`config.mk`:
```
export PLATFORM = ihp-sg13g2
export DESIGN_NAME = lane_packer16
export DESIGN_NICKNAME = d
export VERILOG_FILES = /design/src/rtl/lane_packer16.sv
export SDC_FILE = /design/constraint.sdc
export NUM_CORES = 1
export LEC_CHECK = 0
export BUFFER_PORTS_ARGS = -buffer_cell sg13g2_buf_1
export CORE_MARGIN = 24
export CORE_UTILIZATION = 40
export DETAILED_ROUTE_END_ITERATION = 8
export HOLD_SLACK_MARGIN = 0.08
export PLACE_DENSITY_LB_ADDON = 0.25
export SLEW_MARGIN = 40
export SYNTH_ARGS = -nofsm -noshare
export SYNTH_HDL_FRONTEND = slang
export SYNTH_SLANG_ARGS = --single-unit
export TNS_END_PERCENT = 100
```
`constraint.sdc`:
```
create_clock -name clk -period 1.84 [get_ports clk]
set_clock_uncertainty 0.1 [all_clocks]
set_input_delay 0.368 -clock clk [delete_from_list [all_inputs] [get_ports clk]]
set_output_delay 0.368 -clock clk [all_outputs]
set_load 0.01 [all_outputs]
```
`src/rtl/lane_packer16.sv`:
```
// Packs per-lane predicted bits from markov16 into words and queues them in a small
// valid/ready FIFO; a flush command drains every partially filled lane as a short word.
module lane_packer16 #(
    parameter int WORD_W     = 8,
    parameter int FIFO_DEPTH = 4,
    parameter int LEN_W      = $clog2(WORD_W + 1)
) (
    input  logic              clk,
    input  logic              reset,
    input  logic              in_valid,
    input  logic              bit_in,
    input  logic [3:0]        lane,
    output logic              in_ready,
    input  logic              flush,
    output logic              out_valid,
    input  logic              out_ready,
    output logic [WORD_W-1:0] out_word,
    output logic [3:0]        out_lane,
    output logic [LEN_W-1:0]  out_len,
    output logic              flush_done
);

    localparam int PTR_W = $clog2(FIFO_DEPTH);
    localparam int OCC_W = PTR_W + 1;
    localparam int ENT_W = WORD_W + 4 + LEN_W;

    localparam logic [0:0] IDLE  = 1'b0;
    localparam logic [0:0] FLUSH = 1'b1;

    logic [WORD_W-1:0] shreg [16];
    logic [LEN_W-1:0]  cnt   [16];

    logic [ENT_W-1:0]  fifo_mem [FIFO_DEPTH];
    logic [PTR_W-1:0]  wr_ptr;
    logic [PTR_W-1:0]  rd_ptr;
    logic [OCC_W-1:0]  occ;

    logic [0:0]        state;
    logic [3:0]        scan_idx;
    logic              flush_done_q;

    logic              fifo_full;
    logic              fifo_empty;
    logic              accept;
    logic              pop;
    logic              push;
    logic [ENT_W-1:0]  push_data;

    logic [LEN_W-1:0]  cur_cnt;
    logic [WORD_W-1:0] ins_word;
    logic              word_done;
    logic [LEN_W-1:0]  scan_cnt;
    logic              scan_busy;
    logic              scan_adv;

    logic [WORD_W-1:0] head_word;
    logic [3:0]        head_lane;
    logic [LEN_W-1:0]  head_len;

    // Full is the registered occupancy only, so a pop never frees a slot in the same cycle.
    assign fifo_full  = (occ == OCC_W'(FIFO_DEPTH));
    assign fifo_empty = (occ == '0);
    assign in_ready   = (state == IDLE) && !fifo_full;
    assign accept     = in_valid && in_ready;
    assign out_valid  = !fifo_empty;
    assign pop        = out_valid && out_ready;
    assign flush_done = flush_done_q;

    assign cur_cnt   = cnt[lane];
    assign word_done = (cur_cnt == LEN_W'(WORD_W - 1));
    assign scan_cnt  = cnt[scan_idx];
    assign scan_busy = (scan_cnt != '0);
    assign scan_adv  = (state == FLUSH) && (!scan_busy || !fifo_full);

    always_comb begin
        ins_word = shreg[lane];
        for (int b = 0; b < WORD_W; b++) begin
            if (cur_cnt == LEN_W'(b)) begin
                ins_word[b] = bit_in;
            end
        end
    end

    // Input pushes only happen in IDLE and scan pushes only in FLUSH, so they never collide.
    always_comb begin
        push      = 1'b0;
        push_data = '0;
        if (accept && word_done) begin
            push      = 1'b1;
            push_data = {ins_word, lane, LEN_W'(WORD_W)};
        end else if ((state == FLUSH) && scan_busy && !fifo_full) begin
            push      = 1'b1;
            push_data = {shreg[scan_idx], scan_idx, scan_cnt};
        end
    end

    always_ff @(posedge clk) begin
        if (reset) begin
            for (int i = 0; i < 16; i++) begin
                shreg[i] <= '0;
                cnt[i]   <= '0;
            end
            wr_ptr       <= '0;
            rd_ptr       <= '0;
            occ          <= '0;
            state        <= IDLE;
            scan_idx     <= '0;
            flush_done_q <= 1'b0;
        end else begin
            flush_done_q <= 1'b0;

            if (accept) begin
                if (word_done) begin
                    shreg[lane] <= '0;
                    cnt[lane]   <= '0;
                end else begin
                    shreg[lane] <= ins_word;
                    cnt[lane]   <= cur_cnt + LEN_W'(1);
                end
            end

            case (state)
                IDLE: begin
                    if (flush) begin
                        state    <= FLUSH;
                        scan_idx <= '0;
                    end
                end
                FLUSH: begin
                    if (scan_adv) begin
                        if (scan_busy) begin
                            shreg[scan_idx] <= '0;
                            cnt[scan_idx]   <= '0;
                        end
                        if (scan_idx == 4'd15) begin
                            state        <= IDLE;
                            flush_done_q <= 1'b1;
                        end else begin
                            scan_idx <= scan_idx + 4'd1;
                        end
                    end
                end
                default: state <= IDLE;
            endcase

            if (push) begin
                wr_ptr <= wr_ptr + PTR_W'(1);
            end
            if (pop) begin
                rd_ptr <= rd_ptr + PTR_W'(1);
            end
            case ({push, pop})
                2'b10:   occ <= occ + OCC_W'(1);
                2'b01:   occ <= occ - OCC_W'(1);
                default: ;
            endcase
        end
    end

    always_ff @(posedge clk) begin
        if (push) begin
            fifo_mem[wr_ptr] <= push_data;
        end
    end

    // Outputs read as zero whenever nothing is queued, hiding stale FIFO contents.
    assign {head_word, head_lane, head_len} = fifo_mem[rd_ptr];
    assign out_word = fifo_empty ? '0 : head_word;
    assign out_lane = fifo_empty ? '0 : head_lane;
    assign out_len  = fifo_empty ? '0 : head_len;

endmodule

```
==> impl_metrics.yaml, run 1 <==
sta:
  hold_viol_final: 0
  drv_fanout: 0
  period_share_pct: 116
  tightest_slew_ns: 0.506
  period_needed_ns: 2.13
  timing.hold.ws_ns: 0.180
  rsz0062_at_grt: "true"
  max-slew-margin-rel_pct: 79.8
  finalMaxSlewViolations: 0
  setup_viol: 271
  setup_slack_ns: -0.289
  fmax_ghz: 0.470
global_routing:
  grt_antenna_before_repair: 0
  grt_pass1_vias: 12000
  grt_overflow: 0
  grt_usage_pct: 7.51
  grt_first_pass_wirelength_mm: 89.8
  grt_max_degree: 9
clock_tree:
  cts_buffers: 44
  cts_sinks: 275
  cts_max_level: 3
  cts_tree: "built"
  clkTransAtPathRegs_ns: 0.03
  clk_latency_ns: 0.32
  clock_path_buffers: 3
  cts-root-buf: "buf_8"
drt:
  drt_first_iter_violations: 530
  wl_per_cell_microns: 31.6
  route.metal4.wl_mm: 1.13
  top_layer: "Metal4"
  wl_mm: 59.5
  drt_drc_violations_left: 0
  metal3WireLength_mm: 26.3
  vias: 11300
  wl_metal2_mm: 32.1
  final_antenna_net_count: 0
  routed_via_density: 5.98
  drt_pre_antenna_iters: 4
synthesis:
  synth_ff_type: "dfrbpq_1"
  synth-seq-cells: 275
  yosys_warnings: 1
  synth_area_sq_um: 29800
  yosysUniqueCellTypes: 41
  netlist_instances: 1339
  syn_avg_cell_area_sq_um: 22.2
  seq_area_frac_synth_pct: 45.3
pwr:
  p_leak_nw: 2540
  power.density_nw_per_um2: 392
  p_switching_mw: 2.28
  swShare_pct: 15.7
  internal_power_mw: 12.2
  p_seq_share_pct: 56.2
  vdd_drop_max_v: 0.00969
  power.total_mw: 14.5
  p_comb_share_pct: 6.3
  pwr-share-clk_pct: 37.5
cells_and_area:
  fin_nets: 1889
  drive_gt1_share_pct: 17.6
  fill_cells: 3935
  insertedDiodeCount: 0
  syn2layout_area_growth_pct: 24.4
floorplan:
  die-area_sq_um: 103000
  io_pins: 29
  core_area_sq_um: 73200
  tapcell.inserted: 0
  die_w_microns: 321
  rows: 71
  initial_core_util_pct: 40.7
  chipHeight_microns: 321
place:
  dp_hpwl_mm: 44.7
  portBuffers: 28
  pre_cts_slack_ns: -0.666
  gp_congestion: 0.482
worst_setup_path:
  cp.arrival_ns: 2.22
  cp_max_fo: 8
  worstSetupEndpointType: "flip-flop"
  cp.required_ns: 1.93
  start_kind: "flip-flop"
  crit_type: "reg -> reg"
run_status:
  violations: "setup timing"
  status: "complete, but fails checks"
min_path:
  hold_path.class: "reg -> reg"
job:
  cap_violations: 0
routing by layer:
layer / track usage (%) / vias to the layer above
Metal1: - / 5883
Metal2: 18.3 / 5205
Metal3: 12.2 / 169
Metal4: 0.0783 / 0
Metal5: 0 / -
state kept, by name, indices dropped and copies added, names as in the netlist, named ones only:
signal	cells
scan_idx	4
fifo_mem	64
wr_ptr	2
state	1
rd_ptr	2
flush_done	1
occ	3
cnt	64
shreg	128
layout make-up:
cell class | count | area (sq um) | area share, %
repair buffers | 400 | 5530 | 15.0
inverters | 16 | 88.9 | 0.240
flip-flops and latches | 275 | 13500 | 36.4
tie cells | 275 | 2000 | 5.39
clock buffers | 50 | 2070 | 5.60
multi-input cells | 867 | 13900 | 37.4
final timing paths:
path / from / to / slack, ns / cells after the start
max: flip-flop / shreg[10][1] / -0.29 / 11
min: fifo_mem[0][7] / fifo_mem[0][7] / 0.18 / 2
max reg2reg: flip-flop / shreg[10][1] / -0.29 / 11
min reg2reg: fifo_mem[0][7] / fifo_mem[0][7] / 0.18 / 2
repair_timing:
action / 4_1_cts / 5_1_grt
endpoints found under the hold margin: 0 / 0
hold buffers: 0 / 0
setup buffers: 34 / 17
endpoints found under the setup margin: 270 / 279
gates resized for setup: 136 / 50
gates cloned: 0 / 0
pin swaps: 39 / 26
critical path, cell delays in order (launching register included):
cell and delay (ns):
dfrbpq_2 0.26, buf_16 0.12, mux4_1 0.24, mux4_1 0.26
nor2_2 0.10, buf_8 0.09, buf_2 0.07, nand2_2 0.05
a22oi_1 0.19, or2_2 0.21, buf_8 0.11, mux2_2 0.17
synth_stat cells (all sizes together), types with 5 or more instances:
master    n  share of area, %
dfrbpq  275                45
nor2b   218               6.6
mux2    210                13
buf     180               9.0
mux4    128                16
o21ai    84               2.6
nand2    74               1.8
nor2     28              0.71
a21oi    22              0.73
nand2b   20              0.66
a22oi    19              0.69
inv      16              0.30
or2      13              0.41
nand3    12              0.37
and2      6              0.18
nor4      5              0.18
power by group through the flow:
stage / combinational [mW] / sequential, mW / clock [mW]
after floorplan: 0.647 / 8.21 / 0
after global placement: 0.767 / 8.22 / 0
after detailed placement: 0.770 / 8.22 / 0
after CTS: 0.860 / 8.15 / 5.51
after global routing: 0.964 / 8.15 / 5.73
final: 0.909 / 8.16 / 5.45
metrics by stage:
| step | area, sq um | utilization [%] | cells | setup TNS, ns |
|---|---|---|---|---|
| after detailed placement | 33100 | 45.2 | 1790 | -133.04 |
| after CTS | 36600 | 50.0 | 1870 | -54.38 |
| final | 37000 | 50.6 | 1883 | -60.56 |
| after global routing | 37000 | 50.6 | 1883 | -86.59 |
| after floorplan | 32100 | - | 1613 | -15.17 |
| after global placement | 33100 | 45.2 | 1790 | -131.28 |
layout by cell type, fill, tap and decap left out, types with 15 or more instances in the layout:
master    Yosys  routed
a22oi_1      19      19
buf_1        63     220
buf_16       13      65
buf_2        38      46
buf_4        31      18
buf_8        35     101
dfrbpq_1    275     274
inv_1        15      15
mux2_1      205     205
mux4_1      128     128
nand2_1      73      22
nand2_2       1      52
nor2_1       26      23
nor2b_1     218     218
o21ai_1      84      84
tiehi         1     275
cell families (layout without fill, tap and decap cells):
group                  count (synthesis)  count (layout)  share of synthesized area (%)
buffers and inverters                196             466                           9.26
multiplexers                         338             338                           29.2
AO/OA/AOI/OAI                        131             131                           4.25
AND/OR/NAND/NOR                      393             393                           11.7
XOR/XNOR                               5               5                          0.244
other                                  1             275                         0.0244
flip-flops                           275             275                           45.3
No activity file was read; power rests on OpenSTA's default activity.
==> run 2: changes to the inputs <==
--- a/config.mk
+++ b/config.mk
@@ -5,9 +5,10 @@
 export SDC_FILE = /design/constraint.sdc
 export NUM_CORES = 1
 export LEC_CHECK = 0
-export BUFFER_PORTS_ARGS = -buffer_cell sg13g2_buf_1
+export ABC_AREA = 1
+export BUFFER_PORTS_ARGS = -buffer_cell sg13g2_buf_2
 export CORE_MARGIN = 24
-export CORE_UTILIZATION = 40
+export CORE_UTILIZATION = 57
 export DETAILED_ROUTE_END_ITERATION = 8
 export HOLD_SLACK_MARGIN = 0.08
 export PLACE_DENSITY_LB_ADDON = 0.25
==> impl_metrics.yaml, run 2 <==
job:
  cap_violations: 0
worst_setup_path:
  r2r.worst_path.cells: 23
  cp.arrival_ns: 2.38
  cp_max_fo: 8
  start_kind: "flip-flop"
  rrSetupSlack_ns: -0.45
  cp.required_ns: 1.93
  worstSetupEndpointType: "flip-flop"
  crit_type: "reg -> reg"
sta:
  setup_slack_ns: -0.449
  finalMaxSlewViolations: 0
  hold_viol_final: 0
  timing.hold.ws_ns: 0.175
  setup_tns_ns: -95.53
  drv_fanout: 0
  period_share_pct: 124
  setup_viol: 269
  period_needed_ns: 2.29
  rsz0062_at_grt: "true"
  fmax_ghz: 0.437
  max-slew-margin-rel_pct: 85.5
  tightest_slew_ns: 0.363
global_routing:
  grt_usage_pct: 12.3
  grt_pass1_vias: 17200
  grt_max_degree: 9
  grt_first_pass_wirelength_mm: 120
  grt_antenna_before_repair: 0
  grt_overflow: 0
place:
  portBuffers: 28
  dp_hpwl_mm: 60.7
  gp_congestion: 0.570
  place_area_sq_um: 36900
drt:
  wl_mm: 79.0
  drt_first_iter_violations: 1370
  vias: 18000
  routed_via_density: 6.17
  wl_per_cell_microns: 27.2
  drt_drc_violations_left: 0
  final_antenna_net_count: 0
  drt_pre_antenna_iters: 5
cells_and_area:
  final_cell_area_sq_um: 40000
  drive_gt1_share_pct: 17.2
  reg_top3: "shreg: 128 flops, cnt: 64 flops, fifo_mem: 64 flops"
  layout_common_cells: "nand3_1, nand2_1, buf_1"
  fin_nets: 2915
  syn2layout_area_growth_pct: 22.6
  largest_reg_flops: 128
  regMostFlops: "shreg"
  layout_commonest_cell: "nand3_1"
  insertedDiodeCount: 0
  fill_cells: 2610
floorplan:
  tapcell.inserted: 0
  die_w_microns: 287
  io_pins: 29
  initial_core_util_pct: 58.3
  chipHeight_microns: 287
  core_area_sq_um: 56000
  die-area_sq_um: 82600
  rows: 62
synthesis:
  netlist.area_leader.share_pct: 41.2
  synth_ff_type: "dfrbpq_1"
  synth.area.top_cells: "dfrbpq_1, nand3_1, nand2_1"
  synth_area_sq_um: 32700
  synth-seq-cells: 275
  synth_commonest_cells: "nand3_1, nand2_1, dfrbpq_1"
  yosysMostFrequentCell: "nand3_1"
  yosys_warnings: 1
  syn_avg_cell_area_sq_um: 14.5
  netlist_instances: 2256
  seq_area_frac_synth_pct: 41.2
  yosys.area.top_type: "dfrbpq_1"
  yosysUniqueCellTypes: 34
clock_tree:
  cts_buffers: 44
  clkTransAtPathRegs_ns: 0.03
  clock_path_buffers: 3
  cts-root-buf: "buf_8"
  clk_latency_ns: 0.31
  cts_sinks: 275
  cts_max_level: 3
  cts_tree: "built"
min_path:
  hold_depth: 3
  hold_path.class: "in -> reg"
run_status:
  status: "complete, but fails checks"
  violations: "setup timing"
pwr:
  vdd_drop_max_v: 0.0277
  power.density_nw_per_um2: 415
  p_leak_nw: 1310
[run 2: cell families (layout without fill, tap and decap cells)]
group	after synthesis	in the layout	share of synthesized area, %
other	1	275	0.0222
flip-flops	275	275	41.2
buffers and inverters	400	779	15.0
multiplexers	28	28	1.56
AND/OR/NAND/NOR	1117	1117	29.8
AO/OA/AOI/OAI	435	435	12.3
[run 2: routing by layer]
layer   wire (microns)  vias up  global-route usage (%)
Metal5             208        -                       0
Metal1               -     8797                       -
Metal3           34300      969                    19.3
Metal2           38100     8162                    30.4
Metal4            6470       33                   0.771
[run 2: stage by stage]
stage          cells  setup slack, ns  total power [mW]  util [%]
2_1_floorplan   2530          -0.0996              10.2         -
3_3_place_gp    2829           -0.582              10.9      65.9
3_5_place_dp    2829           -0.628              11.0      65.9
4_1_cts         2893           -0.387              16.5      70.6
5_1_grt         2909           -0.596              17.1      71.5
6_report        2909           -0.449              16.6      71.5
[run 2: critical path, cell delays in order (launching register included)]
cell and delay, ns:
dfrbpq_2 0.20, buf_16 0.09, inv_16 0.03, buf_16 0.07, buf_16 0.07, nand2b_1 0.04, nand3_1 0.10, nand3_1 0.09
nand3_1 0.15, nand2_1 0.07, nor2_2 0.04, nand2_2 0.05, nand3_1 0.11, buf_2 0.13, buf_2 0.08, nor2_2 0.06
nor2_2 0.07, nor2_2 0.11, buf_8 0.11, buf_16 0.07, nand2_2 0.08, buf_8 0.10, nand3_1 0.05, nand2_1 0.08
[run 2: area by class of cell]
| type | count | area [sq um] | share of cell area (%) |
|---|---|---|---|
| Inverter | 158 | 938 | 2.34 |
| Sequential cell | 275 | 13500 | 33.7 |
| Timing Repair Buffer | 571 | 7190 | 18.0 |
| Clock buffer | 50 | 2070 | 5.18 |
| Multi-Input combinational cell | 1580 | 14400 | 35.9 |
| Tie cell | 275 | 2000 | 4.99 |
[run 2: worst paths after layout]
kind	from	endpoint
worst max register to register	flip-flop	shreg[9][6]
worst min register to register	shreg[11][2]	shreg[11][2]
worst max-delay path	flip-flop	shreg[9][6]
worst min-delay path	flush	state
[run 2: what timing repair did]
item	CTS	global route
hold buffers	0	0
setup buffers	14	18
setup endpoints to repair	271	285
resized for setup	50	50
gates cloned	0	0
pin swaps	20	23
[run 2: power breakdown]
part / total [mW] / switching [mW] / internal (mW)
logic: 2.55 / 1.50 / 1.05
clock network: 5.45 / 1.87 / 3.58
registers: 8.61 / 0.115 / 8.50
==> run 3: changes to the inputs <==
--- a/config.mk
+++ b/config.mk
@@ -5,7 +5,7 @@
 export SDC_FILE = /design/constraint.sdc
 export NUM_CORES = 1
 export LEC_CHECK = 0
-export ABC_AREA = 1
+export ABC_AREA = 0
 export BUFFER_PORTS_ARGS = -buffer_cell sg13g2_buf_2
 export CORE_MARGIN = 24
 export CORE_UTILIZATION = 57
==> constraint.sdc (replaced) <==
create_clock -name clk -period 1.84 [get_ports clk]
set_clock_uncertainty 0.1 [all_clocks]
set_input_delay 0.276 -clock clk [delete_from_list [all_inputs] [get_ports clk]]
set_output_delay 0.276 -clock clk [all_outputs]
set_load 0.01 [all_outputs]
==> impl_metrics.yaml, run 3 (synthesis gave the netlist of run 1 again) <==
cells_and_area:
  fill_cells: 2081
  reg_top3: "shreg: 128 flops, cnt: 64 flops, fifo_mem: 64 flops"
  layout_commonest_cell: "tiehi"
  multi_input_area_sq_um: 13800
  layout_common_cells: "tiehi, dfrbpq_1, nor2b_1"
  regArea_sq_um: 13500
  insertedDiodeCount: 0
  syn2layout_area_growth_pct: 21.3
  regMostFlops: "shreg"
  largest_reg_flops: 128
  drive_gt1_share_pct: 17.9
  fin_nets: 1826
  stdcell_count: 1820
worst_setup_path:
  crit_type: "reg -> reg"
  cp_max_fo: 7
  r2r.worst_path.cells: 14
  cp.required_ns: 1.90
  cpPeakStageDelay_ns: 0.29
  r2r_end: "fifo_mem[3][0]"
  cp.arrival_ns: 2.20
  critPathSlowestCell: "and4_2"
  crit_buf_inv: 5
  crit_top_cell: "o21ai_1"
  start_kind: "flip-flop"
  worstSetupEndpointType: "flip-flop"
  rrSetupSlack_ns: -0.30
  path_cells: "buf_2 -> nand2b_1 -> o21ai_1 -> a221oi_1 -> o21ai_1 -> and4_2 -> a21oi_2 -> buf_2 -> buf_8 -> o21ai_1 -> buf_8 -> buf_8 -> nand2_2 -> o21ai_1"
  crit_cells: 14
  crit_family: "compound AO/OA/AOI/OAI gates"
pwr:
  vdd_drop_max_v: 0.00550
  power.density_nw_per_um2: 399
  p_leak_nw: 1220
floorplan:
  initial_core_util_pct: 58.4
  die-area_sq_um: 76400
  io_pins: 29
  core_area_sq_um: 51000
  tapcell.inserted: 0
  die_w_microns: 276
  rows: 59
  chipHeight_microns: 276
drt:
  routed_via_density: 6.20
  route.metal4.wl_mm: 1.50
  vias: 11300
  metal3WireLength_mm: 24.3
  wl_per_cell_microns: 31.6
  drt_pre_antenna_iters: 5
  wl_metal2_mm: 31.7
  final_antenna_net_count: 0
  wl_mm: 57.5
  drt_drc_violations_left: 0
  drt_first_iter_violations: 545
clock_tree:
  cts_buffers: 44
  clkTransAtPathRegs_ns: 0.03
  clock_path_buffers: 3
  cts_tree: "built"
  cts-root-buf: "buf_8"
  clk_latency_ns: 0.30
  cts_max_level: 3
  cts_sinks: 275
global_routing:
  grt_overflow: 0
  grt_pass1_vias: 11800
  grt_max_degree: 9
  grt_first_pass_wirelength_mm: 85.9
  grt_usage_pct: 9.54
  grt_antenna_before_repair: 0
sta:
  tightest_slew_ns: 0.446
  drv_fanout: 0
  setup_viol: 271
  hold_viol_final: 0
  rsz0062_at_grt: "true"
  period_share_pct: 116
  setup_slack_ns: -0.300
  fmax_ghz: 0.467
  timing.hold.ws_ns: 0.174
  period_needed_ns: 2.14
  max-slew-margin-rel_pct: 82.2
  finalMaxSlewViolations: 0
place:
  gp_congestion: 0.494
  placed_cells: 1747
  dp_hpwl_mm: 42.1
  pre_cts_slack_ns: -0.440
  portBuffers: 28
run_status:
  status: "complete, but fails checks"
  violations: "setup timing"
min_path:
  hold_path.class: "in -> reg"
  min_from: "out_ready"
  holdPathEnd: "rd_ptr[1]"
  hold_depth: 4
job:
  cap_violations: 0
==> run 3: power by group <==
part	total, mW	switching (mW)	internal [mW]
registers	8.16	0.0212	8.14
clock network	5.41	1.83	3.58
logic	0.839	0.387	0.452
==> run 3: final cells by class <==
class | instances | share of cell area, %
Sequential cell | 275 | 37.3
Inverter | 16 | 0.246
Multi-Input combinational cell | 867 | 38.3
Clock buffer | 50 | 5.74
Tie cell | 275 | 5.53
Timing Repair Buffer | 337 | 12.9
==> run 3: per-stage QoR <==
stage	power [mW]	TNS, ns	utilization (%)	cell area, sq um
2_1_floorplan	8.86	-5.54	-	32000
3_3_place_gp	8.97	-86.73	64.4	32800
3_5_place_dp	8.98	-87.62	64.4	32800
4_1_cts	14.4	-52.55	69.9	35600
5_1_grt	14.7	-86.70	70.9	36100
6_report	14.4	-60.23	70.9	36100
==> run 3: worst reg2reg max path: stages (launching register included) <==
cell and delay, ns:
dfrbpq_2 0.25, buf_2 0.15, nand2b_1 0.07, o21ai_1 0.05, a221oi_1 0.13, o21ai_1 0.17
and4_2 0.30, a21oi_2 0.09, buf_2 0.10, buf_8 0.09, o21ai_1 0.15, buf_8 0.16
buf_8 0.09, nand2_2 0.05, o21ai_1 0.06
==> run 3: worst max path at each step <==
stage	to	slack, ns
after floorplan	cnt[9][0]	-0.06
after global placement	fifo_mem[2][5]	-0.42
after detailed placement	fifo_mem[0][5]	-0.44
after CTS	fifo_mem[1][14]	-0.23
after global routing	fifo_mem[3][1]	-0.38
final	fifo_mem[3][0]	-0.30
==> run 3: metal layers <==
metal,track usage (%),up-vias,share of wire [%]
Metal3,14.9,219,42
Metal4,0.0448,7,2.6
Metal1,-,5771,-
Metal2,24.2,5294,55
Metal5,0,-,0.085
==> run 3: what timing repair did <==
| item | in CTS | in global routing |
|---|---|---|
| setup buffers | 24 | 11 |
| hold buffers | 1 | 0 |
| setup endpoints to repair | 271 | 279 |
| hold endpoints to repair | 1 | 0 |
| pin swaps | 28 | 17 |
| gates resized for setup | 97 | 54 |
